==> src/rtl/lcd_message_sequencer_if.sv <==
// Bus between the message sequencer, the character ROM and the lcd driver.
// master = sequencer side, slave = ROM/driver/host side.
interface lcd_message_sequencer_if #(
  parameter int ADDR_W = 8,
  parameter int PAGE_W = 2
);
  logic              load;
  logic [PAGE_W-1:0] page_sel;
  logic              lcd_busy;
  logic [ADDR_W-1:0] rom_address;
  logic [8:0]        rom_data;
  logic [8:0]        d_in;
  logic              data_ready;
  logic              seq_busy;
  logic              init_done;

  modport master (
    input  load, page_sel, lcd_busy, rom_data,
    output rom_address, d_in, data_ready, seq_busy, init_done
  );

  modport slave (
    output load, page_sel, lcd_busy, rom_data,
    input  rom_address, d_in, data_ready, seq_busy, init_done
  );
endinterface

==> src/rtl/lcd_message_sequencer.sv <==
// LCD message sequencer: plays the ROM init sequence, then renders a
// selectable page of ROWS x COLS characters, inserting a set-DDRAM-address
// command before every row. Each word is handed to the lcd driver with a
// one-cycle data_ready strobe and completes after busy goes high then low.
module lcd_message_sequencer #(
  parameter int ADDR_W   = 8,
  parameter int INIT_LEN = 4,
  parameter int COLS     = 16,
  parameter int ROWS     = 2,
  parameter int PAGE_W   = 2
) (
  input logic                    clock,
  input logic                    internal_reset_n,
  lcd_message_sequencer_if.master bus
);

  localparam int ROW_W = (ROWS > 1) ? $clog2(ROWS) : 1;
  localparam int COL_W = (COLS > 1) ? $clog2(COLS) : 1;
  localparam int IDX_W = (INIT_LEN > 1) ? $clog2(INIT_LEN) : 1;
  localparam int AW2   = ADDR_W + 2;

  typedef enum logic [2:0] {
    FETCH, ISSUE, WAIT_HI, WAIT_LO, ADVANCE, IDLE
  } state_t;

  typedef enum logic [1:0] {
    INIT, ROWCMD, CHAR
  } step_t;

  state_t            state;
  step_t             step;
  logic [IDX_W-1:0]  index;
  logic [ROW_W-1:0]  row;
  logic [COL_W-1:0]  col;
  logic [PAGE_W-1:0] page;
  logic              pending_load;
  logic [AW2-1:0]    char_addr;

  // Set-DDRAM-address command for the start of a row (HD44780 row bases).
  function automatic logic [8:0] row_cmd(input logic [ROW_W-1:0] r);
    logic [7:0] base;
    case (2'(r))
      2'd0:    base = 8'h00;
      2'd1:    base = 8'h40;
      2'd2:    base = 8'h14;
      default: base = 8'h54;
    endcase
    return {1'b0, 8'h80 | base};
  endfunction

  // ROM address of the current character, computed with headroom then truncated.
  always_comb begin
    char_addr = AW2'(INIT_LEN)
              + AW2'(page) * AW2'(ROWS * COLS)
              + AW2'(row) * AW2'(COLS)
              + AW2'(col);
  end

  // Sequencer FSM with registered bus outputs.
  always_ff @(posedge clock or negedge internal_reset_n) begin
    if (!internal_reset_n) begin
      state           <= FETCH;
      step            <= INIT;
      index           <= '0;
      row             <= '0;
      col             <= '0;
      page            <= '0;
      pending_load    <= 1'b0;
      bus.rom_address <= '0;
      bus.d_in        <= '0;
      bus.data_ready  <= 1'b0;
      bus.seq_busy    <= 1'b1;
      bus.init_done   <= 1'b0;
    end else begin
      // A load while busy is remembered; the page register can take the new
      // value at once because the next ADVANCE always restarts rendering.
      if (bus.load && state != IDLE) begin
        pending_load <= 1'b1;
        page         <= bus.page_sel;
      end

      case (state)
        FETCH: begin
          if (step == INIT) begin
            bus.rom_address <= ADDR_W'(index);
          end else if (step == CHAR) begin
            bus.rom_address <= ADDR_W'(char_addr);
          end
          state <= ISSUE;
        end

        ISSUE: begin
          if (bus.lcd_busy) begin
            bus.data_ready <= 1'b0;
          end else begin
            bus.d_in       <= (step == ROWCMD) ? row_cmd(row) : bus.rom_data;
            bus.data_ready <= 1'b1;
            state          <= WAIT_HI;
          end
        end

        WAIT_HI: begin
          bus.data_ready <= 1'b0;
          if (bus.lcd_busy) state <= WAIT_LO;
        end

        WAIT_LO: begin
          if (!bus.lcd_busy) state <= ADVANCE;
        end

        ADVANCE: begin
          state <= FETCH;
          if (step == INIT && index != IDX_W'(INIT_LEN - 1)) begin
            // Loads during init stay pending until the last init word.
            index <= index + 1'b1;
          end else if (bus.load || pending_load) begin
            if (step == INIT) bus.init_done <= 1'b1;
            pending_load <= 1'b0;
            step         <= ROWCMD;
            row          <= '0;
            col          <= '0;
          end else begin
            case (step)
              INIT: begin
                bus.init_done <= 1'b1;
                step          <= ROWCMD;
                row           <= '0;
                col           <= '0;
              end
              ROWCMD: begin
                step <= CHAR;
                col  <= '0;
              end
              default: begin
                if (col != COL_W'(COLS - 1)) begin
                  col <= col + 1'b1;
                end else if (row != ROW_W'(ROWS - 1)) begin
                  row  <= row + 1'b1;
                  col  <= '0;
                  step <= ROWCMD;
                end else begin
                  state        <= IDLE;
                  bus.seq_busy <= 1'b0;
                end
              end
            endcase
          end
        end

        IDLE: begin
          if (bus.load) begin
            page         <= bus.page_sel;
            step         <= ROWCMD;
            row          <= '0;
            col          <= '0;
            state        <= FETCH;
            bus.seq_busy <= 1'b1;
          end
        end

        default: state <= IDLE;
      endcase
    end
  end

endmodule
==> src/flat_wrapper.sv <==
// flat-port wrapper written by rule: the top's interface ports become plain ports
module lcd_message_sequencer_flat 
#(
  parameter int ADDR_W   = 8,
  parameter int INIT_LEN = 4,
  parameter int COLS     = 16,
  parameter int ROWS     = 2,
  parameter int PAGE_W   = 2
)
  (clock, internal_reset_n, bus_load, bus_page_sel, bus_lcd_busy, bus_rom_data, bus_rom_address, bus_d_in, bus_data_ready, bus_seq_busy, bus_init_done);
  lcd_message_sequencer_if #(.ADDR_W(ADDR_W), .PAGE_W(PAGE_W)) bus_i ();
  input logic clock;
  input logic internal_reset_n;
  input wire logic [$bits(bus_i.load)-1:0] bus_load;
  input wire logic [$bits(bus_i.page_sel)-1:0] bus_page_sel;
  input wire logic [$bits(bus_i.lcd_busy)-1:0] bus_lcd_busy;
  input wire logic [$bits(bus_i.rom_data)-1:0] bus_rom_data;
  output wire logic [$bits(bus_i.rom_address)-1:0] bus_rom_address;
  output wire logic [$bits(bus_i.d_in)-1:0] bus_d_in;
  output wire logic [$bits(bus_i.data_ready)-1:0] bus_data_ready;
  output wire logic [$bits(bus_i.seq_busy)-1:0] bus_seq_busy;
  output wire logic [$bits(bus_i.init_done)-1:0] bus_init_done;
  assign bus_i.load = bus_load;
  assign bus_i.page_sel = bus_page_sel;
  assign bus_i.lcd_busy = bus_lcd_busy;
  assign bus_i.rom_data = bus_rom_data;
  assign bus_rom_address = bus_i.rom_address;
  assign bus_d_in = bus_i.d_in;
  assign bus_data_ready = bus_i.data_ready;
  assign bus_seq_busy = bus_i.seq_busy;
  assign bus_init_done = bus_i.init_done;
  lcd_message_sequencer #(.ADDR_W(ADDR_W), .INIT_LEN(INIT_LEN), .COLS(COLS), .ROWS(ROWS), .PAGE_W(PAGE_W)) u_core (.clock(clock), .internal_reset_n(internal_reset_n), .bus(bus_i));
endmodule
==> config.mk <==
export PLATFORM = asap7
export DESIGN_NAME = lcd_message_sequencer_flat
export DESIGN_NICKNAME = d
export VERILOG_FILES = /design/src/rtl/lcd_message_sequencer_if.sv /design/src/rtl/lcd_message_sequencer.sv /design/src/flat_wrapper.sv
export SDC_FILE = /design/constraint.sdc
export NUM_CORES = 1
export LEC_CHECK = 0
export BUFFER_PORTS_ARGS = -buffer_cell BUFx2_ASAP7_75t_R
export CORE_MARGIN = 1.5
export CORE_UTILIZATION = 56
export CORNER = BC
export DETAILED_ROUTE_END_ITERATION = 8
export PLACE_DENSITY_LB_ADDON = 0.08
export SLEW_MARGIN = 20
export SYNTH_ARGS = -nofsm -noshare
export SYNTH_HDL_FRONTEND = slang
export SYNTH_SLANG_ARGS = --single-unit
==> constraint.sdc <==
# times in ps, capacitances in fF
create_clock -name clock -period 271 [get_ports clock]
set_input_delay 54.2 -clock clock [delete_from_list [all_inputs] [get_ports clock]]
set_output_delay 54.2 -clock clock [all_outputs]
set_load 1 [all_outputs]
== After elaboration in Yosys (flattened, before gate mapping) ==
Index checks and enable logic that the tools add are counted.

* Latch bits: 0
* Memories kept: 0
* Input bits: 15
* Logic and storage cells: 114
* ROM bits: 0
* Memory bits (writable): 0
* Register bits: 35

* Equal/unequal tests: 24
* Shift operators: 0
* Magnitude comparators: 0
* Divide/modulo/power cells: 0
* Multiplexer cells: 51
* Add/sub/neg operators: 6
* Bitwise operators: 3
* Reduce and logical (&&, ||, !) cells: 18
* $mul: 0

{| class="wikitable"
|+ Operators with widths
! kind !! count
|-
| $mux 3 || 9
|-
| $mux 4 || 6
|-
| $ne 2x2->1 const B || 9
|-
| $pmux 3 s6 || 1
|-
| $mux 1 || 16
|-
| $mux 2 || 8
|-
| $mux 8 || 2
|-
| $pmux 7 s2 || 1
|-
| $ne 5x5->1 const B || 2
|-
| $reduce_and 5->1 || 2
|-
| $mux 9 || 1
|-
| $add 3x7->8 const A || 1
|-
| $add 8x4->8 || 1
|-
| $add 8x5->8 || 1
|-
| $pmux 1 s2 || 4
|-
| $pmux 2 s2 || 2
|-
| $pmux 4 s2 || 1
|-
| $reduce_and 4->1 || 2
|-
| $reduce_and 7->1 || 1
|-
| $eq 3x2->1 const B || 2
|-
| $eq 3x3->1 const B || 2
|-
| $ne 3x3->1 const B || 2
|-
| $reduce_and 2->1 || 3
|-
| $reduce_bool 2->1 || 3
|-
| other kinds (17) || 20
|}

== Depth between registers and ports, before layout ==
Gate-level depths: netlist of the first run.

* Word-level depth: 7
* Mapped depth: 6
* Gate-level depth less buffers: 5

== Worst setup path after synthesis of the first run ==
OpenSTA, ideal clock, no wires.

* Path type: flip-flop to flip-flop
* From: reg u_core.step[1]
* To: reg u_core.col[3]
* Period minus slack after synthesis: 196.7 ps
* Setup time: 15.2 ps
* Arrival: 181.5 ps
* Path slack: 74.3 ps
* Cell stages (with the launch flop): 7
* Required time: 255.8 ps
* Path through: DFFASRHQNx1 > BUFx6f > OA211x2 > OR4x1 > AO32x2 > OR3x1 > AOI21x1

* Cells in the longest elaborated chain, start to end: 6

{| class="wikitable"
|+ RTL lines
! what !! RTL line !! RTL
|-
| start: declaration || lcd_message_sequencer.sv:31 || <nowiki>step_t step;</nowiki>
|-
| start signal: assignment || lcd_message_sequencer.sv:63 || <nowiki>step <= INIT;</nowiki>
|-
| start signal: assignment || lcd_message_sequencer.sv:119 || <nowiki>step <= ROWCMD;</nowiki>
|-
| start signal: assignment || lcd_message_sequencer.sv:126 || <nowiki>step <= ROWCMD;</nowiki>
|-
| $eq 2x1->1 / $logic_not 2->1 (equally long branches) || lcd_message_sequencer.sv:123, lcd_message_sequencer.sv:113 ||
|-
| $reduce_or 2->1 (no line) || -- ||
|-
| $mux 4 || lcd_message_sequencer.sv:123 || <nowiki>case (step)</nowiki>
|-
| $mux 4 || lcd_message_sequencer.sv:116 || <nowiki>end else if (bus.load || pending_load) begin</nowiki>
|-
| $mux 4 || lcd_message_sequencer.sv:113 || <nowiki>if (step == INIT && index != IDX_W'(INIT_LEN - 1)) begin</nowiki>
|-
| $pmux 4 s2 || lcd_message_sequencer.sv:82 || <nowiki>case (state)</nowiki>
|-
| end signal: assignment || lcd_message_sequencer.sv:136 || <nowiki>col <= col + 1'b1;</nowiki>
|-
| end: declaration || lcd_message_sequencer.sv:34 || <nowiki>logic [COL_W-1:0] col;</nowiki>
|}

Several ways; a longest one is shown, not always the timed one. The select of a mux whose other input is x is not followed.
A chain may end at the register's enable or synchronous reset.

== Worst setup path after layout of the first run ==
* From: reg u_core.step[0]
* To: reg u_core.col[3]

Same word-level chain as after synthesis.

==> results.md, run 1 <==
- The flow ran to the end, and the final reports show no timing, DRC or antenna violations.
- The number of CTS-inserted buffers is 5.
- Ranked by total cell area, the synthesized netlist is headed by DFFASRHQNx1 (50%), INVx1 (5.7%), AND3x1 (4.9%).
- The kind of critical path is reg -> reg.
- The tightest min-delay check is of the in -> reg type.
- Once layout is complete, the utilization of the core stands at 0.700.
- After detailed routing, the number of remaining DRC violations is 0.
- Summed over all nets, the switching power comes to between 200 and 250 uW.
- Once the clock tree was built, the setup fixing pass inserted 0 buffers.
- After floorplanning, the core was divided into 25 placement rows.
- The fill cell instance count of the final layout is ~260.
- The sequential fraction of design power is 0.406.
- The antenna cell count is 0.
- The CTS sink count is 35.
- Adding up every negative setup slack in the final design gives 0 ps.
- Dividing the detail-routed wire length by the instance count gives roughly 1.6 um.
- In this run, distinct cell masters in the synthesized netlist total 31.
- The count of non-filler cells in the finished layout is a little over 300.
- The startpoint kind of the worst setup timing path is a flop.
- The I/O pin count is 35.
- The pin count of the biggest net entering global routing is 36.
- The initial utilization of the core area, before any placement, comes to 0.577.
- The average via count per standard cell is 6.38.
- Counting along the longest clock path gives a buffer depth of 2.
- The wire length of the first global-routing pass is 832 um.
- The area enclosed by the die boundary is just under 100 sq um.
- The number of design-rule violations left by the first detailed-router iteration is 47.
- Counting instances in the post-synthesis netlist gives the leading cell types as DFFASRHQNx1 (35), INVx1 (35), AND3x1 (15), AO21x1 (15).
- The required time of the worst setup path is 295 ps.
- The leading area contributor after synthesis is DFFASRHQNx1.
- The congestion estimate from routability-driven global placement came to approximately 0.52.
- In the final layout, the share of cells above drive strength 1 is 0.277.
- STA classifies the critical path endpoint as a flop.
- The mapped netlist covers between 20 and 30 sq um.
- The clock reaches the later pin of the worst-skew pair after 38 ps.
- The post-layout minimum cycle time is between 200 and 250 ps.
- Of the total power, the clock network draws 0.195.
- The maximum clock rate is 4800 MHz.
- The internal power consumption is ~400 uW.
- The ratio of final minimum period to clock period is 0.769.
- In this run the horizontal extent of the chip is around 10 um.
- The number of vias in the routed layout is 1977.
- The post-synthesis async set-or-reset flop share is 1.00.
- The instance area after placement is 31.6 sq um.
- Setup repair after global routing left no endpoint under its margin.
- The net switching fraction of the power is 0.382.
- The share of total power dissipated in combinational logic is 0.399.
- The leakage component of the power is 15.5 nW.
- The pre-antenna-repair detailed-routing pass consisted of 3 iterations.
- The buffer type at the clock tree root is BUFx2.
- The number of H-tree branching levels is 2.
- In this run the remaining antenna-violating nets after routing total 0.
- Averaged over all synthesized cells, the footprint is 0.141 sq um.
- The number of cells in the design after placement is 302.
- The die is around 10 um tall.
- TritonCTS built the clock tree.
- The final count of pins violating max slew is 0.
- The number of nets in the finished design is about 270.
- Buffers placed on the I/O ports in this run total 34.
- Between clock sinks in the finished design, the worst skew comes to 3.33 ps.
- The sequential element share of the synthesized area is 0.497.
- Post-CTS repair changed the size of 0 cells.
- Buffers inserted to repair hold after CTS numbered 0.
- The area growth from synthesis to layout is 21.3%.
- The core region is 46.3 sq um.
- Once layout is done, the placed cells without fillers occupy 32.4 sq um.
- The aggregate global routing overflow is 0.
- Max-cap violations in this run came to 0.
- The synthesized netlist cell count is between 150 and 200.
- The post-synthesis sequential element count is 35.
- STA puts the critical path data arrival time at ~230 ps.
- The worst-case vdd ir drop is 3.68 mV.
- Of all nets on the critical path, the largest fanout is 5.
- The clock slew at the register clock pins of the worst setup and hold paths is about 24 ps.
- The actual transition at the worst max-transition pin is 115 ps.
- The number of failing setup endpoints in the final timing report is 0.
- The total power per unit cell area is a little under 20000 mW/mm^2.
- After detailed routing, the total wire length is around 510 um.
- In this run the tightest slew margin relative to its limit is 0.641.
- For this run, the number of Yosys warnings is 1.
- The share of synthesized area in the top cell type comes to 0.497.
- The via count of the first global-routing pass was roughly 1800.
- Across every metal layer, demand over resource in global routing totals 0.0647.
- The number of hold violations in the final report is 0.
- The predominant post-synthesis flop cell is DFFASRHQNx1.
- The wire-length estimate of the detail-placed layout is between 300 and 400 um.
==> power groups by stage <==
stage | combinational [mW] | sequential [mW] | clock (mW)
3_5_place_dp | 0.252 | 0.264 | 0
2_1_floorplan | 0.223 | 0.243 | 0
3_3_place_gp | 0.252 | 0.263 | 0
5_1_grt | 0.266 | 0.262 | 0.133
6_report | 0.254 | 0.259 | 0.124
4_1_cts | 0.254 | 0.259 | 0.126
==> cell type report <==
cell class | count | area [sq um] | share of cell area
repair buffers | 35 | 2.57 | 0.0792
well taps | 50 | 1.46 | 0.0450
flip-flops and latches | 35 | 13.3 | 0.410
inverters | 35 | 1.53 | 0.0473
multi-input cells | 112 | 11.3 | 0.347
tie cells | 35 | 1.53 | 0.0473
clock buffers | 8 | 0.787 | 0.0243
==> metrics by stage <==
stage	hold slack, ps	power (mW)	setup slack, ps
floorplan	28.4	0.466	74.3
global placement	36.8	0.515	61.7
detailed placement	37.5	0.516	59.1
CTS	26.1	0.639	63.4
global route	24.0	0.661	56.2
finish	26.5	0.637	62.6
==> registers in the layout (all words and copies together), names as in the netlist <==
| register | flops |
|---|---|
| u_core.row | 1 |
| u_core.bus.data_ready | 1 |
| u_core.col | 4 |
| u_core.bus.rom_address | 8 |
| u_core.pending_load | 1 |
| u_core.state | 3 |
| u_core.page | 2 |
| u_core.bus.seq_busy | 1 |
| u_core.bus.init_done | 1 |
| u_core.bus.d_in | 9 |
| u_core.index | 2 |
| u_core.step | 2 |
==> placed cells by master (no fill, tap or decap), drive strengths merged <==
cell type / instances
AND3: 15
OAI22: 1
BUF: 43
OR4: 4
AOI22: 1
OR5: 1
XOR2: 2
OA211: 5
XNOR2: 1
OAI21: 6
NOR2: 6
AO22: 6
INV: 35
AO221: 1
NAND2: 10
AOI21: 5
AND4: 3
AND2: 10
OA21: 3
TIEHI: 35
OR2: 3
DFFASRHQN: 35
AO21: 16
AO32: 3
OR3: 10
==> layer usage <==
| layer | global-route usage | up-vias | wire (um) |
|---|---|---|---|
| M1 | - | 739 | - |
| M2 | 0.149 | 1088 | 197 |
| M3 | 0.128 | 123 | 244 |
| M4 | 0.0177 | 27 | 43 |
| M5 | 0.0209 | 0 | 19 |
| M6 | 0 | 0 | 0 |
| M7 | 0 | - | 0 |
==> critical path, stage by stage (launching register included) <==
cell and delay (ps):
DFFASRHQNx1 56, OA211x2 35, OR4x1 35, AO32x2 36, OR3x1 23, AOI21x1 9
==> logic make-up (layout without fill, tap and decap cells) <==
group,after synthesis,count (layout),synth area share
simple gates,62,62,0.209
compound gates,47,47,0.195
buf+inv,42,78,0.0802
flops,35,35,0.497
xor+xnor,3,3,0.0180
other cells,1,35,0.00164
==> worst paths after layout <==
check	startpoint	to	slack (ps)	cells after the start
max reg2reg	u_core.step[0]	u_core.col[3]	63	5
max in group asynchronous	internal_reset_n	u_core.bus.seq_busy	192	1
min	bus_page_sel[1]	u_core.page[1]	26	2
min reg2reg	u_core.bus.init_done	u_core.bus.init_done	37	1
max	u_core.step[0]	u_core.col[3]	63	5
min in group asynchronous	internal_reset_n	u_core.bus.d_in[0]	33	1
(Power assumes the default switching activity.)
==> run 2, diff against run 1 <==
--- a/config.mk
+++ b/config.mk
@@ -7,7 +7,7 @@
 export LEC_CHECK = 0
 export BUFFER_PORTS_ARGS = -buffer_cell BUFx2_ASAP7_75t_R
 export CORE_MARGIN = 1.5
-export CORE_UTILIZATION = 56
+export CORE_UTILIZATION = 51
 export CORNER = BC
 export DETAILED_ROUTE_END_ITERATION = 8
 export PLACE_DENSITY_LB_ADDON = 0.08
==> constraint.sdc (replaced) <==
# times in ps, capacitances in fF
create_clock -name clock -period 180 [get_ports clock]
set_input_delay 36 -clock clock [delete_from_list [all_inputs] [get_ports clock]]
set_output_delay 36 -clock clock [all_outputs]
set_load 1 [all_outputs]
==> run 2 against run 1 <==
Effect of this change:
- the flow now finishes with violations (setup timing)
- clock power is 64% higher
- combinational power is 90% higher
- die area is 6.8% higher
- non-clock buffer count is 24 higher
- largest cell class unchanged
- highest routed layer unchanged
==> results.md, run 2 (synthesized netlist as in run 1, its figures left out) <==
- The number of hold violations in the final report is 0.
- The TritonCTS clock tree is built.
- Summed over all failing endpoints, the final setup total negative slack is -3.54 ps.
- The worst-case vdd ir drop is roughly 6.6 mV.
- The leakage component of the power is 18.6 nW.
- The tightest hold margin is 7.28 ps.
- The proportion of layout cells with a drive suffix above 1 is 0.349.
- The beginning of the worst hold path is bus_page_sel[1].
- Measured along the x axis, the die boundary spans just over 10 um.
- The register with the most flip-flops in the layout has 9 of them.
- The kind of critical path is reg -> reg.
- After layout, the worst setup slack is -3.00 ps.
- The site row count is 26.
- The normalized max-slew margin is 0.806.
- The clock net in this run drives a total of 35 sinks.
- The buffer type at the clock tree root is BUFx2.
- The internal power of the cells totals approximately 660 uW.
- The sort of element at the end of the critical path is a flop.
- In this run the cell area measured after placement is between 30 and 40 sq um.
- Once detail routing completed, the nets flagged for antenna violations numbered 0.
- In this run the number of H-tree levels came out at 2.
- The worst-case hold path end point is u_core.page[1].
- The average wire length per cell after detail routing is roughly 1.6 um.
- Setup repair after global routing could not meet its margin everywhere.
- The worst setup path is launched from a flop.
- The die covers 105 sq um.
- The first global-routing pass estimated 836 um of wire.
- The run finished, with violations left.
- The number of port buffers is 34.
- The origin of the critical flop-to-flop path is u_core.step[1].
- The number of cells in the design after placement is 324.
- The number of detailed-routing iterations run before antenna repair is 3.
- The actual transition at the worst max-transition pin is a little over 60 ps.
- The class of the tightest hold or removal check is in -> reg.
- The net switching fraction of the power is 0.371.
- The checks that failed: setup timing.
- Once layout is done, the placed cells without fillers occupy around 35 sq um.
- Of the total power, combinational logic draws 0.459.
- The post-layout minimum cycle time is 183 ps.
- The setup check on the worst reg-to-reg path leaves a slack of -3 ps.
- The register name with the most flops is u_core.bus.d_in.
- The via count of the first global-routing pass was between 1500 and 2000.
- The share of total power dissipated in the clock network is 0.193.
- The worst setup skew after layout is between 3 and 4 ps.
- Summed over all layers, the routed wires come to ~520 um.
- Setup violations remaining at the end of the flow were counted as 3.
- The count of unresolved DRC violations after routing is 0.
- Detailed placement finished with a half-perimeter wire length of 418 um.
- In the layout the commonest cells are BUFx2 (40), DFFASRHQNx1 (35), TIEHIx1 (35).
- The maximum clock rate is roughly 5500 MHz.
- The clock reaches the later pin of the worst-skew pair after roughly 38 ps.
- Buffers inserted during clock tree synthesis total 5.
- The required time of the worst setup path is about 210 ps.
- The worst hold path cell count is 2.
- In this run the worst path has a maximum fanout of 5.
- Power comes to ~1.1 mW.
- Entering global routing, the biggest net connects 20 pins.
- For this configuration, the core starts out at a cell density of 0.530.
- The I/O pin count is 35.
- The most common cell after layout, fill and taps aside is BUFx2.
- OpenSTA, run right after detailed placement, puts the worst setup slack at -6.43 ps.
- At the end of the flow the core is filled with cells to 0.690.
- The number of nets in the finished design is around 300.
- The analysis attributes to net switching a power of 390 uW.
- The antenna cell count is 0.
- After the first detailed-routing iteration, the DRC count stood at slightly below 50.
- Counting cells, the worst reg-to-reg path comes to 5.
- The ratio of final minimum period to clock period is 1.02.
- The final count of pins violating max slew was 0.
- The y dimension of the die is 10.2 um.
- In the final layout, the registers with the most flip-flops are u_core.bus.d_in (9), u_core.bus.rom_address (8), u_core.col (4).
- The count of non-filler cells in the finished layout is approximately 340.
- After floorplanning, the core was sized to cover roughly 50 sq um.
- The longest clock path from root to sink contains 2 buffers.
- The total overflow left after global routing is 0.
- Of the total power, registers draw 0.348.
- The worst path arrival time is about 210 ps.
- The endpoint identified for the worst register-to-register timing path is u_core.col[3].
- The average via count per standard cell is 6.00.
- The clock slew at the register clock pins of the worst setup and hold paths is 25 ps.
- Relative to the synthesized area, the layout overhead comes to 30.3%.
- Routability-driven placement finished with a final weighted congestion of 0.516.
- The number of vias in the routed layout is slightly above 2000.
- The total power per unit cell area is just over 30000 mW/mm^2.
- The max-cap check violation count is 0.
- In the global route stage, overall resource usage came out at 0.0641.
## run 2: what timing repair did
item,in CTS,in global routing
hold buffers,0,1
hold endpoints to repair,0,2
pin swaps,5,4
gates resized for setup,0,3
endpoints found under the setup margin,4,8
setup buffers,1,2
## run 2: worst max-delay path by stage
stage                    endpoint  slack, ps      startpoint
floorplan           u_core.col[3]        -11  u_core.step[1]
global placement    u_core.col[3]         -3        bus_load
detailed placement  u_core.col[3]         -6        bus_load
CTS                 u_core.col[3]         -5  u_core.step[1]
global route        u_core.col[3]         -6  u_core.step[1]
finish              u_core.col[3]         -3  u_core.step[1]
## run 2: cell type report
class	instances	area [sq um]
Fill cell	292	15.6
Clock buffer	7	0.773
Tie cell	35	1.53
Inverter	35	1.55
Multi-Input combinational cell	112	11.4
Sequential cell	35	13.3
Clock inverter	1	0.0729
Tap cell	52	1.52
Timing Repair Buffer	59	4.71
## run 2: critical path: stages (launching register included)
cell and delay [ps]:
DFFASRHQNx1 44, OA211x2 30, OR4x1 29, AO32x2 34, OR3x1 24, AOI21x1 9
## run 2: metal layers
layer  routed length, um  vias up  GRT usage
M7                     0        -          0
M5                    20        0     0.0223
M4                    61       26     0.0243
M3                   252      129      0.128
M6                     0        0          0
M1                     -      787          -
M2                   187     1074      0.138
## run 2: power by group through the flow
stage          Clock [mW]  Sequential, mW  Combinational, mW
2_1_floorplan           0           0.366              0.336
3_3_place_gp            0           0.374              0.470
3_5_place_dp            0           0.375              0.470
4_1_cts             0.205           0.367              0.474
5_1_grt             0.214           0.370              0.506
6_report            0.203           0.366              0.483
==> run 3, diff against run 2 <==
--- a/config.mk
+++ b/config.mk
@@ -6,11 +6,13 @@
 export NUM_CORES = 1
 export LEC_CHECK = 0
 export BUFFER_PORTS_ARGS = -buffer_cell BUFx2_ASAP7_75t_R
+export CELL_PAD_IN_SITES_DETAIL_PLACEMENT = 0
+export CELL_PAD_IN_SITES_GLOBAL_PLACEMENT = 1
 export CORE_MARGIN = 1.5
-export CORE_UTILIZATION = 51
+export CORE_UTILIZATION = 40
 export CORNER = BC
 export DETAILED_ROUTE_END_ITERATION = 8
-export PLACE_DENSITY_LB_ADDON = 0.08
+export PLACE_DENSITY_LB_ADDON = 0.2
 export SLEW_MARGIN = 20
 export SYNTH_ARGS = -nofsm -noshare
 export SYNTH_HDL_FRONTEND = slang
==> run 3 against run 2 <==
Effect of this change:
- the run still ends with setup timing unresolved
- non-clock buffer count rose by 8
- register-to-register slack barely moved
- first-iteration DRC count fell by 53%
- cell count rose by 4.2%
- critical path depth did not move
- setup slack got worse by 0.28 ps
- die area rose by 19%
- critical endpoint unchanged
==> results.md, run 3 (synthesized netlist as in run 1, its figures left out) <==
- The run finished, with violations left.
- The checks that failed: setup timing.
- The clock drives 35 sinks.
- The largest single stage delay on the critical path is between 50 and 60 ps.
- The number of cells on the critical path is 5.
- The worst setup path is of the reg -> reg kind.
- The tool flagged a number of max-cap violations equal to 0.
- The cell family contributing the most delay on the critical path is simple AND/OR/NAND/NOR gates.
- The sort of element at the end of the critical path is a flop.
- For this run, the total global-route usage over all layers was measured as 0.0547.
- The worst setup path is launched from a flop.
- The site row count is 29.
- The register with the most flip-flops in the layout has 9 of them.
- The detailed router finished its first iteration with 23 violations.
- The first global-routing pass estimated 876 um of wire.
- In the final layout, the registers with the most flip-flops are u_core.bus.d_in (9), u_core.bus.rom_address (8), u_core.col (4).
- The tightest min-delay check is of the in -> async type.
- The die is roughly 11 um wide.
- The floorplan step set the die height to between 10 and 15 um.
- The total negative slack for setup checks is -3.28 ps.
- The number of nets in the finished design is between 300 and 400.
- The H-tree was split into 2 levels.
- Across the VDD grid, the largest voltage drop is ~7.5 mV.
- The tightest hold margin is 5.54 ps.
- At the end of routability-driven placement, the weighted congestion stood at roughly 0.5.
- The final count of pins violating max slew is 0.
- Timing analysis after detailed placement gives a worst setup slack of -0.555 ps.
- The required time of the worst setup path is between 200 and 250 ps.
- The number of failing setup endpoints in the final timing report is 1.
- The library cells used most frequently in the layout, excluding fill and tap cells, are BUFx2 (41), DFFASRHQNx1 (35), TIEHIx1 (35).
- TritonCTS built the clock tree.
- The reg-to-reg endpoint is u_core.col[3].
- Compared with the post-synthesis result, the final layout area differs by 33.0%.
- The top fanout value on the critical path is 5.
- The post-route worst setup slack is -3.28 ps.
- After detailed routing, the number of remaining DRC violations is 0.
- The register name with the most flops is u_core.bus.d_in.
- Setup repair after global routing could not meet its margin everywhere.
- The post-layout minimum cycle time is 183 ps.
- 35 I/O pins were placed.
- Wire segments on M3 add up to between 200 and 250 um in the final route.
- The number of buffers and inverters on the critical path is 1.
- In the final layout, the share of cells above drive strength 1 is 0.370.
- Clock tree synthesis selected as its root buffer the cell BUFx2.
- The number of hold violations in the final report is 0.
- The critical path capture point is u_core.col[3].
- The initial utilization of the core area, before any placement, comes to 0.418.
- For the worst setup path, the data arrival time is 208 ps.
- Using the TritonRoute via totals, the vias-per-cell ratio works out to between 5 and 6.
- Traced cell by cell, the critical path runs through BUFx3 -> OR4x1 -> AO32x2 -> OR3x1 -> AOI21x1.
- Tracing the worst setup path back leads to its startpoint at u_core.state[0].
- Summed over all cells, the static leakage comes to between 15 and 20 nW.
- The maximum clock rate is 5460 MHz.
- The length of routed M4 wiring is about 35 um.
- The worst reg2reg path depth is 5.
- The clock insertion delay at the later pin of the skew report is 38 ps.
- The via count of the first global-routing pass is 1849.
- For the pin with the worst max-slew slack, the measured transition is between 70 and 80 ps.
- The origin of the critical flop-to-flop path is u_core.state[0].
- The remaining antenna violation count is 0.
- For this run the aggregate overflow at the end of global routing stands at 0.
- The core box area is between 60 and 70 sq um.
- The number of antenna diodes in the final layout is 0.
- The worst setup skew after layout is between 3 and 4 ps.
- The setup check on the worst reg-to-reg path leaves a slack of -3 ps.
- In the finished design, the share of the clock period the worst path needs comes to 1.02.
- The average wire length per cell after detail routing is 1.53 um.
- The final routed wirelength across all metal layers is 536 um.
- Port buffering added 34 buffers.
- The die covers around 120 sq um.
- Summed over all nets, the half-perimeter wirelength after detailed placement is approximately 420 um.
- Power spread over the standard cell area amounts to roughly 30000 mW/mm^2.
- In this run the tightest slew margin relative to its limit is 0.780.
- For this block, the via count after detailed routing is around 2000.
- The maximum buffer depth of the clock tree is 2.
- TritonCTS created 5 clock buffers.
- The number of detailed-routing iterations run before antenna repair is 2.
- After detailed routing, the wire length on M2 is between 200 and 250 um.
- Leaving out fill and tap cells, the most frequent cell in the layout is BUFx2.
- After clock tree synthesis, the clock-pin slew on the worst setup and hold paths is roughly 23 ps.
- The pin count of the biggest net entering global routing is 28.
- On the critical path, the stage with the largest delay is an instance of DFFASRHQNx1.
[run 3: worst reg2reg max path: stages (launching register included)]
cell,delay (ps)
DFFASRHQNx1,53
BUFx3,20
OR4x1,29
AO32x2,35
OR3x1,25
AOI21x1,9
[run 3: worst min-delay path by stage]
stage	startpoint	to	slack (ps)	cells past startpoint
floorplan	internal_reset_n	u_core.bus.seq_busy	10	0
global placement	u_core.bus.init_done	u_core.bus.init_done	37	1
detailed placement	u_core.bus.init_done	u_core.bus.init_done	38	1
CTS	internal_reset_n	u_core.state[1]	5	2
global route	internal_reset_n	u_core.state[1]	3	2
finish	internal_reset_n	u_core.state[1]	6	2
[run 3: metrics by stage]
step                instances   util  cell area [sq um]  power (mW)
CTS                       348  0.553               35.3        1.06
global placement          338  0.538               34.4       0.862
global route              350  0.557               35.5        1.10
finish                    350  0.557               35.5        1.06
detailed placement        338  0.538               34.4       0.863
floorplan                 224      -               28.2       0.702
[run 3: timing repair]
| item | CTS | global route |
|---|---|---|
| pin swaps | 0 | 1 |
| setup buffers | 1 | 2 |
| setup endpoints to repair | 4 | 7 |
| gates resized for setup | 1 | 2 |
| hold buffers | 1 | 0 |
| hold endpoints to repair | 8 | 0 |
[run 3: layout make-up]
type                    count  area (sq um)
repair buffers             67          5.41
tie cells                  35          1.53
well taps                  58          1.69
flip-flops and latches     35          13.3
multi-input cells         112          11.3
inverters                  35          1.55
clock buffers               8         0.787
fillers                   359          28.3
[run 3: power breakdown]
| part | internal (mW) | switching, mW |
|---|---|---|
| clock network | 0.0942 | 0.0976 |
| logic | 0.257 | 0.244 |
| registers | 0.321 | 0.0466 |
| total | 0.672 | 0.388 |
[run 3: metal layers]
metal,GRT usage,share of wire,up-vias
M1,-,-,803
M2,0.128,0.42,1099
M3,0.0991,0.45,91
M4,0.0171,0.065,32
M5,0.0243,0.062,0
M6,0,0,0
M7,0,0,-
